<file path="src/rtl/bus_if_pkg.sv">
// Shared encodings, widths and FSM state type for the memory-stage bus
// interface: mem_op / miss_align codes, READ/WRITE levels, SPM select.
package bus_if_pkg;

  localparam int WORD_W  = 32;
  localparam int WADDR_W = 30;
  localparam int SPM_AW  = 12;

  localparam logic [2:0] SLV_SEL = 3'h1;

  localparam logic READ  = 1'b1;
  localparam logic WRITE = 1'b0;

  typedef enum logic [1:0] {
    MEM_OP_NOP = 2'd0,
    MEM_OP_LDW = 2'd1,
    MEM_OP_STW = 2'd2
  } mem_op_t;

  typedef enum logic [1:0] {
    MA_NONE  = 2'd0,
    MA_LOAD  = 2'd1,
    MA_STORE = 2'd2
  } miss_align_t;

  typedef enum logic [1:0] {
    ST_IDLE   = 2'd0,
    ST_REQ    = 2'd1,
    ST_ACCESS = 2'd2,
    ST_STALL  = 2'd3
  } state_t;

endpackage

</file>
<file path="src/rtl/bus_if_mem_ctrl.sv">
// Memory-op decode: en_n_i/mem_op_i/addr_i -> access strobe, rw level,
// alignment fault; r_data_i -> stage result out_o.
module bus_if_mem_ctrl
  import bus_if_pkg::*;
(
  input  logic              en_n_i,
  input  logic [1:0]        mem_op_i,
  input  logic [WORD_W-1:0] addr_i,
  input  logic [WORD_W-1:0] r_data_i,
  output logic [WORD_W-1:0] out_o,
  output logic              as_n_o,
  output logic              rw_o,
  output logic [1:0]        miss_align_o
);

  logic aligned;
  logic ld;
  logic st;

  assign aligned = (addr_i[1:0] == 2'b00);
  assign ld = !en_n_i && (mem_op_i == MEM_OP_LDW);
  assign st = !en_n_i && (mem_op_i == MEM_OP_STW);

  // Strobe decode kept apart from the result mux so that the
  // read data path back from bus_if never forms a block-level loop.
  always_comb begin
    as_n_o       = 1'b1;
    rw_o         = READ;
    miss_align_o = MA_NONE;
    unique case (1'b1)
      ld: begin
        if (aligned) as_n_o = 1'b0;
        else         miss_align_o = MA_LOAD;
      end
      st: begin
        if (aligned) begin
          as_n_o = 1'b0;
          rw_o   = WRITE;
        end else begin
          miss_align_o = MA_STORE;
        end
      end
      default: ;
    endcase
  end

  always_comb begin
    out_o = '0;
    unique case (1'b1)
      ld:      if (aligned) out_o = r_data_i;
      st:      out_o = '0;
      default: if (!en_n_i) out_o = addr_i;
    endcase
  end

endmodule

</file>
<file path="src/rtl/bus_if.sv">
// Memory-stage bus interface: same-cycle SPM access, or a REQ/ACCESS
// handshake on the external bus with stall hold of the read data.
module bus_if
  import bus_if_pkg::*;
(
  input  logic               clk,
  input  logic               rst,
  input  logic               stall,
  input  logic               en_,
  input  logic [1:0]         mem_op,
  input  logic [WORD_W-1:0]  addr_in,
  input  logic [WORD_W-1:0]  w_data,
  output logic [WORD_W-1:0]  out,
  output logic [1:0]         miss_align,
  output logic               busy,
  input  logic [WORD_W-1:0]  spm_r_data,
  output logic [SPM_AW-1:0]  spm_addr,
  output logic               spm_as_,
  output logic               spm_rw,
  output logic [WORD_W-1:0]  spm_w_data,
  input  logic [WORD_W-1:0]  bus_r_data,
  input  logic               bus_rdy_,
  input  logic               bus_grnt_,
  output logic               bus_req_,
  output logic [WADDR_W-1:0] bus_addr,
  output logic               bus_as_,
  output logic               bus_rw,
  output logic [WORD_W-1:0]  bus_w_data
);

  state_t             state_q, state_d;
  logic               req_n_q, req_n_d;
  logic               as_n_q, as_n_d;
  logic               rw_q, rw_d;
  logic [WADDR_W-1:0] addr_q, addr_d;
  logic [WORD_W-1:0]  wd_q, wd_d;
  logic [WORD_W-1:0]  rd_buf_q, rd_buf_d;

  logic [WORD_W-1:0]  r_int;
  logic               as_int;
  logic               rw_int;
  logic               spm_sel;

  bus_if_mem_ctrl u_mem_ctrl (
    .en_n_i       (en_),
    .mem_op_i     (mem_op),
    .addr_i       (addr_in),
    .r_data_i     (r_int),
    .out_o        (out),
    .as_n_o       (as_int),
    .rw_o         (rw_int),
    .miss_align_o (miss_align)
  );

  assign spm_sel    = (addr_in[31:29] == SLV_SEL);
  assign spm_addr   = addr_in[SPM_AW+1:2];
  assign spm_rw     = rw_int;
  assign spm_w_data = w_data;

  assign bus_req_   = req_n_q;
  assign bus_as_    = as_n_q;
  assign bus_rw     = rw_q;
  assign bus_addr   = addr_q;
  assign bus_w_data = wd_q;

  always_comb begin
    state_d  = state_q;
    req_n_d  = req_n_q;
    as_n_d   = 1'b1;
    rw_d     = rw_q;
    addr_d   = addr_q;
    wd_d     = wd_q;
    rd_buf_d = rd_buf_q;
    busy     = 1'b0;
    spm_as_  = 1'b1;
    r_int    = '0;
    unique case (state_q)
      ST_IDLE: begin
        if (!as_int) begin
          if (spm_sel) begin
            if (!stall) begin
              spm_as_ = 1'b0;
              if (rw_int == READ) r_int = spm_r_data;
            end
          end else begin
            busy    = 1'b1;
            state_d = ST_REQ;
            req_n_d = 1'b0;
            addr_d  = addr_in[WORD_W-1:2];
            rw_d    = rw_int;
            if (rw_int == WRITE) wd_d = w_data;
          end
        end
      end
      ST_REQ: begin
        busy = 1'b1;
        if (!bus_grnt_) begin
          state_d = ST_ACCESS;
          as_n_d  = 1'b0;
        end
      end
      ST_ACCESS: begin
        if (!bus_rdy_) begin
          if (rw_int == READ) begin
            r_int    = bus_r_data;
            rd_buf_d = bus_r_data;
          end
          req_n_d = 1'b1;
          addr_d  = '0;
          rw_d    = READ;
          wd_d    = '0;
          state_d = stall ? ST_STALL : ST_IDLE;
        end else begin
          busy = 1'b1;
        end
      end
      ST_STALL: begin
        if (rw_int == READ) r_int = rd_buf_q;
        if (!stall) state_d = ST_IDLE;
      end
      default: state_d = ST_IDLE;
    endcase
  end

  always_ff @(posedge clk or negedge rst) begin
    if (!rst) begin
      state_q  <= ST_IDLE;
      req_n_q  <= 1'b1;
      as_n_q   <= 1'b1;
      rw_q     <= READ;
      addr_q   <= '0;
      wd_q     <= '0;
      rd_buf_q <= '0;
    end else begin
      state_q  <= state_d;
      req_n_q  <= req_n_d;
      as_n_q   <= as_n_d;
      rw_q     <= rw_d;
      addr_q   <= addr_d;
      wd_q     <= wd_d;
      rd_buf_q <= rd_buf_d;
    end
  end

endmodule

</file>
<file path="config.mk">
export PLATFORM = ihp-sg13g2
export DESIGN_NAME = bus_if
export DESIGN_NICKNAME = d
export VERILOG_FILES = /design/src/rtl/bus_if_pkg.sv /design/src/rtl/bus_if_mem_ctrl.sv /design/src/rtl/bus_if.sv
export SDC_FILE = /design/constraint.sdc
export NUM_CORES = 1
export LEC_CHECK = 0
export BUFFER_PORTS_ARGS = -buffer_cell sg13g2_buf_2
export CAP_MARGIN = 0
export CORE_MARGIN = 24
export CORE_UTILIZATION = 45
export CTS_BUF_LIST = sg13g2_buf_8
export CTS_CLUSTER_SIZE = 4
export DETAILED_ROUTE_END_ITERATION = 6
export PLACE_DENSITY = 0.89
export SETUP_SLACK_MARGIN = 0.02
export SYNTH_ARGS = -nofsm -noshare
export SYNTH_HDL_FRONTEND = slang
export SYNTH_HIERARCHICAL = 1
export SYNTH_SLANG_ARGS = --single-unit
</file>
<file path="constraint.sdc">
create_clock -name clk -period 1.45 [get_ports clk]
set_clock_uncertainty 0.1 [all_clocks]
set_input_delay 0 -clock clk [delete_from_list [all_inputs] [get_ports clk]]
set_output_delay 0 -clock clk [all_outputs]
set_load 0.01 [all_outputs]
</file>
==> impl_metrics.env, run 1 <==
export IMPL_status="finished, violations left"
export IMPL_violations="fanout limit, setup timing"
export IMPL_r2r_start="state_q[1]"
export IMPL_design_area_sq_mm=0.0163
export IMPL_n_antenna_cell=0
export IMPL_hold_slack_ns=0.0669
export IMPL_path_common_cell="buf_16"
export IMPL_multi_input_area_sq_mm=0.00503
export IMPL_critPathRequiredTime_ns=1.35
export IMPL_cp_top_family="simple AND/OR/NAND/NOR gates"
export IMPL_dp_hpwl_microns=29100
export IMPL_drc=0
export IMPL_worstPathArrival_ns=1.40
export IMPL_fin_crit_ns=1.50
export IMPL_track_usage=0.117
export IMPL_power_mw=10.6
export IMPL_antenna_found_initial=0
export IMPL_critPathBufInv=4
export IMPL_finalSetupViolations=22
export IMPL_cp_max_fo=8
export IMPL_slew_violations=0
export IMPL_rrSetupSlack_ns=0.08
export IMPL_routabilityCongestion=0.625
export IMPL_num_rows=41
export IMPL_end_kind="output port"
export IMPL_preCtsSetupSlack_ns=0.0759
export IMPL_fin_tns_setup_ns=-0.470
export IMPL_synth_area_sq_mm=0.0114
export IMPL_root_buffer="buf_8"
export IMPL_die_h_microns=207
export IMPL_syn_inst=696
export IMPL_crit_path_start_kind="flop"
export IMPL_worst_slew_pin_slew_ns=0.342
export IMPL_cts_tree="done"
export IMPL_drv_fanout=1
export IMPL_start_util=0.462
export IMPL_synth_seq_area_share=0.427
export IMPL_num_vias=6978
export IMPL_clk_latency_ns=0.24
export IMPL_relSlewSlack=0.863
export IMPL_worst_slack_ns=-0.0491
export IMPL_hold_violations=0
export IMPL_grt_ovfl_total=0
export IMPL_layout_drive_gt1_share=0.312
export IMPL_finalCritPeriodShare=1.03
export IMPL_place_area_sq_mm=0.0138
export IMPL_first_iter_violations=798
export IMPL_synth_nets=832
export IMPL_ir_drop_v=0.0120
export IMPL_seq_area_sq_mm=0.00485
export IMPL_ys_warnings_count=4
export IMPL_synthTopCellsByCount="99 x dfrbpq_1, 92 x mux2_1, 76 x buf_1"
export IMPL_crit_type="reg -> out"
export IMPL_min_from="addr_in[31]"
export IMPL_min_path_type="in -> reg"
export IMPL_grt_start_max_net_pins=17
export IMPL_synth_area_leader_cell="dfrbpq_1"
export IMPL_synth_main_ff_cell="dfrbpq_1"
export IMPL_synth_avg_cell_area_sq_um=16.3
export IMPL_metal3_length_microns=15400
export IMPL_power_density_mw_per_mm2=650
export IMPL_syn_to_final_growth_pct=43.3
export IMPL_ys_top_cells_by_area="dfrbpq_1 43%, mux2_1 15%, and2_1 5.1%"
export IMPL_netlist_area_leader_share=0.427
export IMPL_drt_metal2_wl_microns=20400
export IMPL_die_w_microns=207
export IMPL_grt_pass1_wl_microns=54200
export IMPL_cp_slowest_cell="dfrbpq_2"
export IMPL_cts_sinks=99
export IMPL_synth_most_common_cell="dfrbpq_1"
export IMPL_synth_cell_types=28
export IMPL_startpoint="state_q[0]"
export IMPL_cap_viol_max_count=0
export IMPL_drtPass1Iterations=5
export IMPL_clock_fmax_mhz=667
export IMPL_synth_ff_latch_count=99
export IMPL_filler_cell_count=1122
export IMPL_die_area_sq_mm=0.0428
export IMPL_fin_nets=1251
export IMPL_cts_clk_slew_worst_paths_ns=0.03
export IMPL_antenna_left=0
export IMPL_via_per_inst=6.20
export IMPL_power_leakage_nw=680
export IMPL_cts_buffer_depth=2
export IMPL_boundaryPins=282
export IMPL_routed_wl_microns=38700
export IMPL_dp_cells=989
export IMPL_portBuffers=281
export IMPL_grt_setup_unrepaired="true"
export IMPL_htreeDepth=4
export IMPL_final_core_util=0.662
export IMPL_grt_pass1_vias=6777
export IMPL_n_tap_cell=0
export IMPL_slowest_delay_ns=0.21
export IMPL_wl_metal4_microns=2870
export IMPL_layout_cells_non_filler=1126
export IMPL_cts_made_buffers=17
export IMPL_coreArea_sq_mm=0.0245
export IMPL_wl_per_cell_microns=34.4
export IMPL_crit_chain="nor4_2 -> buf_8 -> buf_16 -> buf_16 -> nand4_1 -> o21ai_1 -> and3_1 -> a21o_1 -> buf_2"
placed cells by master (no fill, tap or decap), types with 2 or more instances in the layout:
cell / instances
a21oi_1: 61
and3_1: 31
and2_1: 64
a21o_1: 32
mux2_1: 92
buf_16: 4
o21ai_1: 43
buf_2: 303
nor2_1: 3
nand2b_1: 4
dlygate4sd3_1: 99
nor4_1: 2
inv_1: 80
buf_8: 28
a22oi_1: 33
nand3_1: 3
nor3_2: 2
buf_1: 84
nor2b_1: 5
dfrbpq_1: 98
buf_4: 9
nand4_1: 32
nand2_1: 5
report_power, final:
group	switching, mW	internal [mW]	total [mW]
Sequential	0.396	5.23	5.63
Combinational	1.62	1.71	3.33
Clock	0.727	0.882	1.61
area by class of cell:
type / instances / area share
Inverter: 67 / 0.0224
Clock buffer: 17 / 0.0247
Clock inverter: 13 / 0.00435
Timing Repair Buffer: 510 / 0.341
Sequential cell: 99 / 0.298
Multi-Input combinational cell: 420 / 0.309
state kept, by name, indices dropped and copies added (netlist names):
signal,cells
bus_w_data,32
rd_buf_q,32
bus_addr,30
state_q,2
bus_as_,1
bus_req_,1
bus_rw,1
worst register-to-register path: cells and delay by family (launching register included):
family,cells,stage delay (ns)
buffers and inverters,1,0.21
DFF,1,0.26
muxes,1,0.17
and+or+nand+nor,2,0.51
cells by family (layout without fill, tap and decap cells):
| family | after synthesis | in the layout | share of synthesized area |
|---|---|---|---|
| xor+xnor | 1 | 1 | 0.00128 |
| mux | 92 | 92 | 0.147 |
| simple gates | 158 | 158 | 0.143 |
| buf+inv | 177 | 607 | 0.131 |
| compound gates | 169 | 169 | 0.150 |
| flops | 99 | 99 | 0.427 |
what timing repair did:
action                     4_1_cts  5_1_grt
hold endpoints to repair       102        0
hold buffers                    99        0
setup buffers                    5        4
setup endpoints to repair       31       60
resized for setup               14       24
pin swaps                        6       22
path summary, 6_finish.rpt:
check,end,cells past startpoint
hold reg to reg,bus_req_,2
hold / removal,state_q[0],4
setup / recovery,out[12],9
setup reg to reg,rd_buf_q[2],4
min in group asynchronous,bus_addr[11],2
max in group asynchronous,bus_addr[7],4
routing by layer:
layer / part of all wire / global-route usage / vias up
Metal5: 0 / 0 / -
Metal4: 0.074 / 0.0111 / 0
Metal3: 0.40 / 0.163 / 408
Metal2: 0.53 / 0.311 / 3276
Metal1: - / - / 3294
(Power assumes the default switching activity.)
==> run 2: changes to the inputs <==
--- a/config.mk
+++ b/config.mk
@@ -12,9 +12,8 @@
 export CTS_BUF_LIST = sg13g2_buf_8
 export CTS_CLUSTER_SIZE = 4
 export DETAILED_ROUTE_END_ITERATION = 6
-export PLACE_DENSITY = 0.89
+export PLACE_DENSITY = 0.88
 export SETUP_SLACK_MARGIN = 0.02
 export SYNTH_ARGS = -nofsm -noshare
 export SYNTH_HDL_FRONTEND = slang
-export SYNTH_HIERARCHICAL = 1
 export SYNTH_SLANG_ARGS = --single-unit
==> constraint.sdc (replaced) <==
create_clock -name clk -period 1.7 [get_ports clk]
set_clock_uncertainty 0.1 [all_clocks]
set_input_delay 0 -clock clk [delete_from_list [all_inputs] [get_ports clk]]
set_output_delay 0 -clock clk [all_outputs]
set_load 0.01 [all_outputs]
==> impl_metrics.env, run 2 <==
export IMPL_min_path_type="in -> async"
export IMPL_grt_start_max_net_pins=17
export IMPL_clk_latency_ns=0.23
export IMPL_num_rows=38
export IMPL_root_buffer="buf_8"
export IMPL_fin_nets=1112
export IMPL_synth_seq_area_share=0.483
export IMPL_grt_pass1_vias=5872
export IMPL_syn_to_final_growth_pct=44.4
export IMPL_antenna_left=0
export IMPL_slew_violations=0
export IMPL_power_density_mw_per_mm2=595
export IMPL_cts_clk_slew_worst_paths_ns=0.03
export IMPL_gr_usage_metal2=0.311
export IMPL_r2r_end="bus_w_data[24]"
export IMPL_synth_ff_latch_count=99
export IMPL_layout_drive_gt1_share=0.316
export IMPL_wl_per_cell_microns=33.7
export IMPL_violations="fanout limit"
export IMPL_cap_viol_max_count=0
export IMPL_synth_most_common_cell="dfrbpq_1"
export IMPL_grt_setup_unrepaired="true"
export IMPL_finalSetupViolations=0
export IMPL_r2r_start="state_q[1]"
export IMPL_layout_cells_non_filler=987
export IMPL_metal3_usage=0.147
export IMPL_n_tap_cell=0
export IMPL_power_leakage_nw=574
export IMPL_worst_slew_pin_slew_ns=0.270
export IMPL_die_area_sq_mm=0.0389
export IMPL_cts_tree="done"
export IMPL_htreeDepth=4
export IMPL_coreArea_sq_mm=0.0214
export IMPL_power_mw=8.62
export IMPL_synth_simple_gate_area_frac=0.140
export IMPL_synth_cell_types=22
export IMPL_cts_buffer_depth=2
export IMPL_relSlewSlack=0.892
export IMPL_grt_ovfl_total=0
export IMPL_worstPathArrival_ns=1.47
export IMPL_fin_tns_setup_ns=0
export IMPL_routed_wl_microns=33200
export IMPL_grt_pass1_wl_microns=47500
export IMPL_drv_fanout=1
export IMPL_dp_hpwl_microns=24500
export IMPL_portBuffers=281
export IMPL_gr_usage_metal4=0.00523
export IMPL_cts_sinks=99
export IMPL_muxShareOfSynthArea=0.174
export IMPL_synth_nets=712
export IMPL_clock_fmax_mhz=635
export IMPL_fin_crit_ns=1.57
export IMPL_cts_made_buffers=17
export IMPL_crit_path_start_kind="input port"
export IMPL_hold_slack_ns=0.0163
export IMPL_ys_top_cells_by_area="dfrbpq_1 48%, mux2_1 17%, o21ai_1 5.9%"
export IMPL_rr_worst_depth=6
export IMPL_end_kind="output port"
export IMPL_num_vias=5915
export IMPL_grt_busiest_layer="Metal2"
export IMPL_hold_violations=0
export IMPL_synth_area_leader_cell="dfrbpq_1"
export IMPL_start_util=0.468
export IMPL_boundaryPins=282
export IMPL_via_per_inst=5.99
export IMPL_final_core_util=0.676
export IMPL_routabilityCongestion=0.598
export IMPL_ir_drop_v=0.0118
export IMPL_first_iter_violations=493
export IMPL_synth_comb_area_leader="multiplexers"
export IMPL_track_usage=0.111
export IMPL_mostFrequentLayoutCells="290 x buf_2, 99 x dfrbpq_1, 98 x dlygate4sd3_1, 96 x mux2_1, 79 x buf_1"
export IMPL_final_common_cell="buf_2"
export IMPL_crit_type="in -> out"
export IMPL_status="finished, violations left"
export IMPL_die_h_microns=197
export IMPL_synth_avg_cell_area_sq_um=17.4
export IMPL_synth_area_sq_mm=0.0100
export IMPL_antenna_found_initial=0
export IMPL_critPathRequiredTime_ns=1.60
export IMPL_ys_warnings_count=1
export IMPL_drc=0
export IMPL_netlist_area_leader_share=0.483
export IMPL_rrSetupSlack_ns=0.27
export IMPL_synth_compound_area_frac=0.0982
export IMPL_cp_max_fo=8
export IMPL_die_w_microns=197
export IMPL_dp_cells=856
export IMPL_n_antenna_cell=0
export IMPL_synth_xor_area_frac=0
export IMPL_synthTopCellsByCount="99 x dfrbpq_1, 96 x mux2_1, 65 x buf_1, 65 x o21ai_1, 64 x nor2b_1"
export IMPL_drtPass1Iterations=4
export IMPL_synth_main_ff_cell="dfrbpq_1"
export IMPL_finalCritPeriodShare=0.926
export IMPL_filler_cell_count=957
export IMPL_syn_inst=576
-- run 2: cell count changes in the layout (fill, tap and decap cells not counted), moves of 31 or more --
| cell | previous run | this run |
|---|---|---|
| and3_1 | 31 | 0 |
| a21o_1 | 32 | 1 |
| and2_1 | 64 | 0 |
| nand2b_1 | 4 | 36 |
| a21oi_1 | 61 | 0 |
| nor2b_1 | 5 | 64 |
| nand3_1 | 3 | 34 |
-- run 2: final cells by class --
type	instances	area, sq um	area share
timing repair buffer	469	4830	0.334
inverter	38	207	0.0143
multi-input combinational	351	4130	0.285
clock buffer	17	401	0.0277
clock inverter	13	70.8	0.00488
sequential	99	4850	0.335
-- run 2: routing by layer --
layer / wire (microns) / vias to the layer above
Metal2: 18800 / 2816
Metal3: 12500 / 293
Metal5: 11 / -
Metal4: 1860 / 2
Metal1: - / 2804
-- run 2: kinds of logic (layout without fill, tap and decap cells) --
logic type	count (synthesis)	after routing
simple gates	154	154
buf+inv	126	537
compound gates	101	101
flops	99	99
mux	96	96
-- run 2: how the worst max path moves through the flow --
stage                    start        endpoint  slack [ns]  cells past startpoint
global placement           en_  bus_w_data[11]        0.38                      7
global route        state_q[0]         out[28]        0.03                      8
CTS                 state_q[1]          out[4]        0.08                      8
finish               mem_op[0]          out[4]        0.13                      9
floorplan           state_q[1]  bus_w_data[10]        0.66                      7
detailed placement         en_  bus_w_data[11]        0.28                      7
-- run 2: stage by stage --
step	area, sq um	worst slack, ns
floorplan	10000	0.655
global placement	12400	0.377
detailed placement	12400	0.283
CTS	14500	0.0793
global route	14500	0.0262
finish	14500	0.126
-- run 2: timing repair --
| item | 4_1_cts | 5_1_grt |
|---|---|---|
| endpoints found under the hold margin | 98 | 0 |
| resized for setup | 0 | 6 |
| hold buffers | 98 | 0 |
| setup buffers | 0 | 3 |
| setup endpoints to repair | 0 | 20 |
-- run 2: worst max-delay path: stages --
cell and delay [ns]:
dlygate4sd3_1 0.35, buf_2 0.09, nor2b_1 0.08, nor3_2 0.20
buf_1 0.23, buf_1 0.20, a22oi_1 0.11, o21ai_1 0.08
buf_2 0.13
-- run 2: where the power goes --
part	switching [mW]	internal, mW	total (mW)
registers	0.323	4.39	4.71
clock network	0.589	0.752	1.34
logic	1.17	1.39	2.57
==> run 3: changes to the inputs <==
--- a/config.mk
+++ b/config.mk
@@ -12,8 +12,10 @@
 export CTS_BUF_LIST = sg13g2_buf_8
 export CTS_CLUSTER_SIZE = 4
 export DETAILED_ROUTE_END_ITERATION = 6
-export PLACE_DENSITY = 0.88
+export GPL_TIMING_DRIVEN = 1
+export PLACE_DENSITY = 0.86
 export SETUP_SLACK_MARGIN = 0.02
 export SYNTH_ARGS = -nofsm -noshare
 export SYNTH_HDL_FRONTEND = slang
+export SYNTH_HIERARCHICAL = 1
 export SYNTH_SLANG_ARGS = --single-unit
==> impl_metrics.env, run 3 (synthesized netlist as in run 1, its figures left out) <==
export IMPL_fin_crit_ns=1.60
export IMPL_fin_nets=1238
export IMPL_num_rows=41
export IMPL_drc=0
export IMPL_worstPathArrival_ns=1.62
export IMPL_grt_ovfl_total=0
export IMPL_power_mw=8.91
export IMPL_preCtsSetupSlack_ns=0.152
export IMPL_wl_metal4_microns=2400
export IMPL_finalSetupViolations=0
export IMPL_finalCritPeriodShare=0.943
export IMPL_wl_per_cell_microns=33.1
export IMPL_dp_hpwl_microns=28400
export IMPL_cts_clk_slew_worst_paths_ns=0.03
export IMPL_status="finished, violations left"
export IMPL_track_usage=0.112
export IMPL_die_area_sq_mm=0.0428
export IMPL_design_area_sq_mm=0.0158
export IMPL_layout_cells_non_filler=1113
export IMPL_coreArea_sq_mm=0.0245
export IMPL_drt_metal2_wl_microns=19300
export IMPL_cts_buffer_depth=2
export IMPL_mostFrequentLayoutCells="301 x buf_2, 100 x dlygate4sd3_1, 98 x dfrbpq_1, 93 x buf_1, 92 x mux2_1"
export IMPL_violations="fanout limit"
export IMPL_relSlewSlack=0.872
export IMPL_drv_fanout=1
export IMPL_num_vias=6718
export IMPL_via_per_inst=6.04
export IMPL_seq_area_sq_mm=0.00485
export IMPL_drtPass1Iterations=5
export IMPL_crit_type="reg -> reg"
export IMPL_routed_top_layer="Metal5"
export IMPL_hold_violations=0
export IMPL_final_core_util=0.644
export IMPL_cts_made_buffers=17
export IMPL_routed_wl_microns=36900
export IMPL_fin_tns_setup_ns=0
export IMPL_min_path_type="in -> out"
export IMPL_final_common_cell="buf_2"
export IMPL_worst_slew_pin_slew_ns=0.321
export IMPL_die_h_microns=207
export IMPL_place_area_sq_mm=0.0137
export IMPL_crit_path_start_kind="flop"
export IMPL_metal3_length_microns=15100
export IMPL_grt_pass1_wl_microns=52000
export IMPL_multi_input_area_sq_mm=0.00503
export IMPL_cts_tree="done"
export IMPL_hold_slack_ns=0.116
export IMPL_n_tap_cell=0
export IMPL_antenna_left=0
export IMPL_layout_drive_gt1_share=0.294
export IMPL_antenna_found_initial=0
export IMPL_power_leakage_nw=697
export IMPL_worst_slack_ns=0.0972
export IMPL_critPathRequiredTime_ns=1.72
export IMPL_n_antenna_cell=0
export IMPL_filler_cell_count=1119
export IMPL_htreeDepth=4
export IMPL_grt_pass1_vias=6615
export IMPL_routabilityCongestion=0.629
export IMPL_end_kind="flop"
export IMPL_boundaryPins=282
export IMPL_syn_to_final_growth_pct=39.3
export IMPL_cp_max_fo=8
export IMPL_first_iter_violations=532
export IMPL_clock_fmax_mhz=624
export IMPL_cts_sinks=99
export IMPL_cap_viol_max_count=0
export IMPL_grt_start_max_net_pins=17
export IMPL_portBuffers=281
export IMPL_die_w_microns=207
export IMPL_dp_cells=982
export IMPL_power_density_mw_per_mm2=563
export IMPL_root_buffer="buf_8"
export IMPL_ir_drop_v=0.00740
export IMPL_clk_latency_ns=0.23
export IMPL_grt_setup_unrepaired="true"
export IMPL_slew_violations=0
export IMPL_start_util=0.462
## run 3: cell count changes in the layout (fill, tap and decap cells not counted), sizes merged, moves of 31 or more
cell and delta:
and3 +32, and2 +64, nand2b -32, a21o +31
nand3 -31, nor2b -59, a21oi +60
## run 3: critical path, cell delays in order (launching register included)
cell and delay (ns):
dfrbpq_1 0.24, buf_1 0.16, nor3_1 0.30, o21ai_1 0.22
buf_8 0.14, buf_1 0.15, mux2_1 0.17
## run 3: cell type report
class                   instances  area share
repair buffers                497       0.323
clock buffers                  17      0.0254
multi-input cells             420       0.318
inverters                      67      0.0231
clock inverters                13     0.00447
flip-flops and latches         99       0.307
## run 3: layer usage
layer	vias to the layer above	track usage
Metal5	-	0
Metal4	2	0.00957
Metal2	3165	0.292
Metal1	3254	-
Metal3	297	0.161
## run 3: final timing paths
kind                       startpoint              to  slack [ns]  depth (start not counted)
setup reg to reg           state_q[1]    bus_addr[13]         0.1                          6
hold reg to reg                bus_rw          bus_rw        0.22                          2
hold / removal                    en_   miss_align[0]        0.12                          3
setup / recovery           state_q[1]    bus_addr[13]         0.1                          6
min in group asynchronous         rst    bus_addr[15]        0.29                          2
max in group asynchronous         rst  bus_w_data[16]        0.68                          4
## run 3: power by group
part	switching (mW)	total (mW)	internal, mW
Sequential	0.334	4.80	4.46
Combinational	1.34	2.74	1.40
Clock	0.611	1.36	0.753
Total	2.29	8.91	6.62
## run 3: what timing repair did
action	in CTS	in global routing
setup buffers	0	1
hold buffers	100	0
setup endpoints to repair	1	31
endpoints found under the hold margin	101	0
resized for setup	1	10
pin swaps	0	0
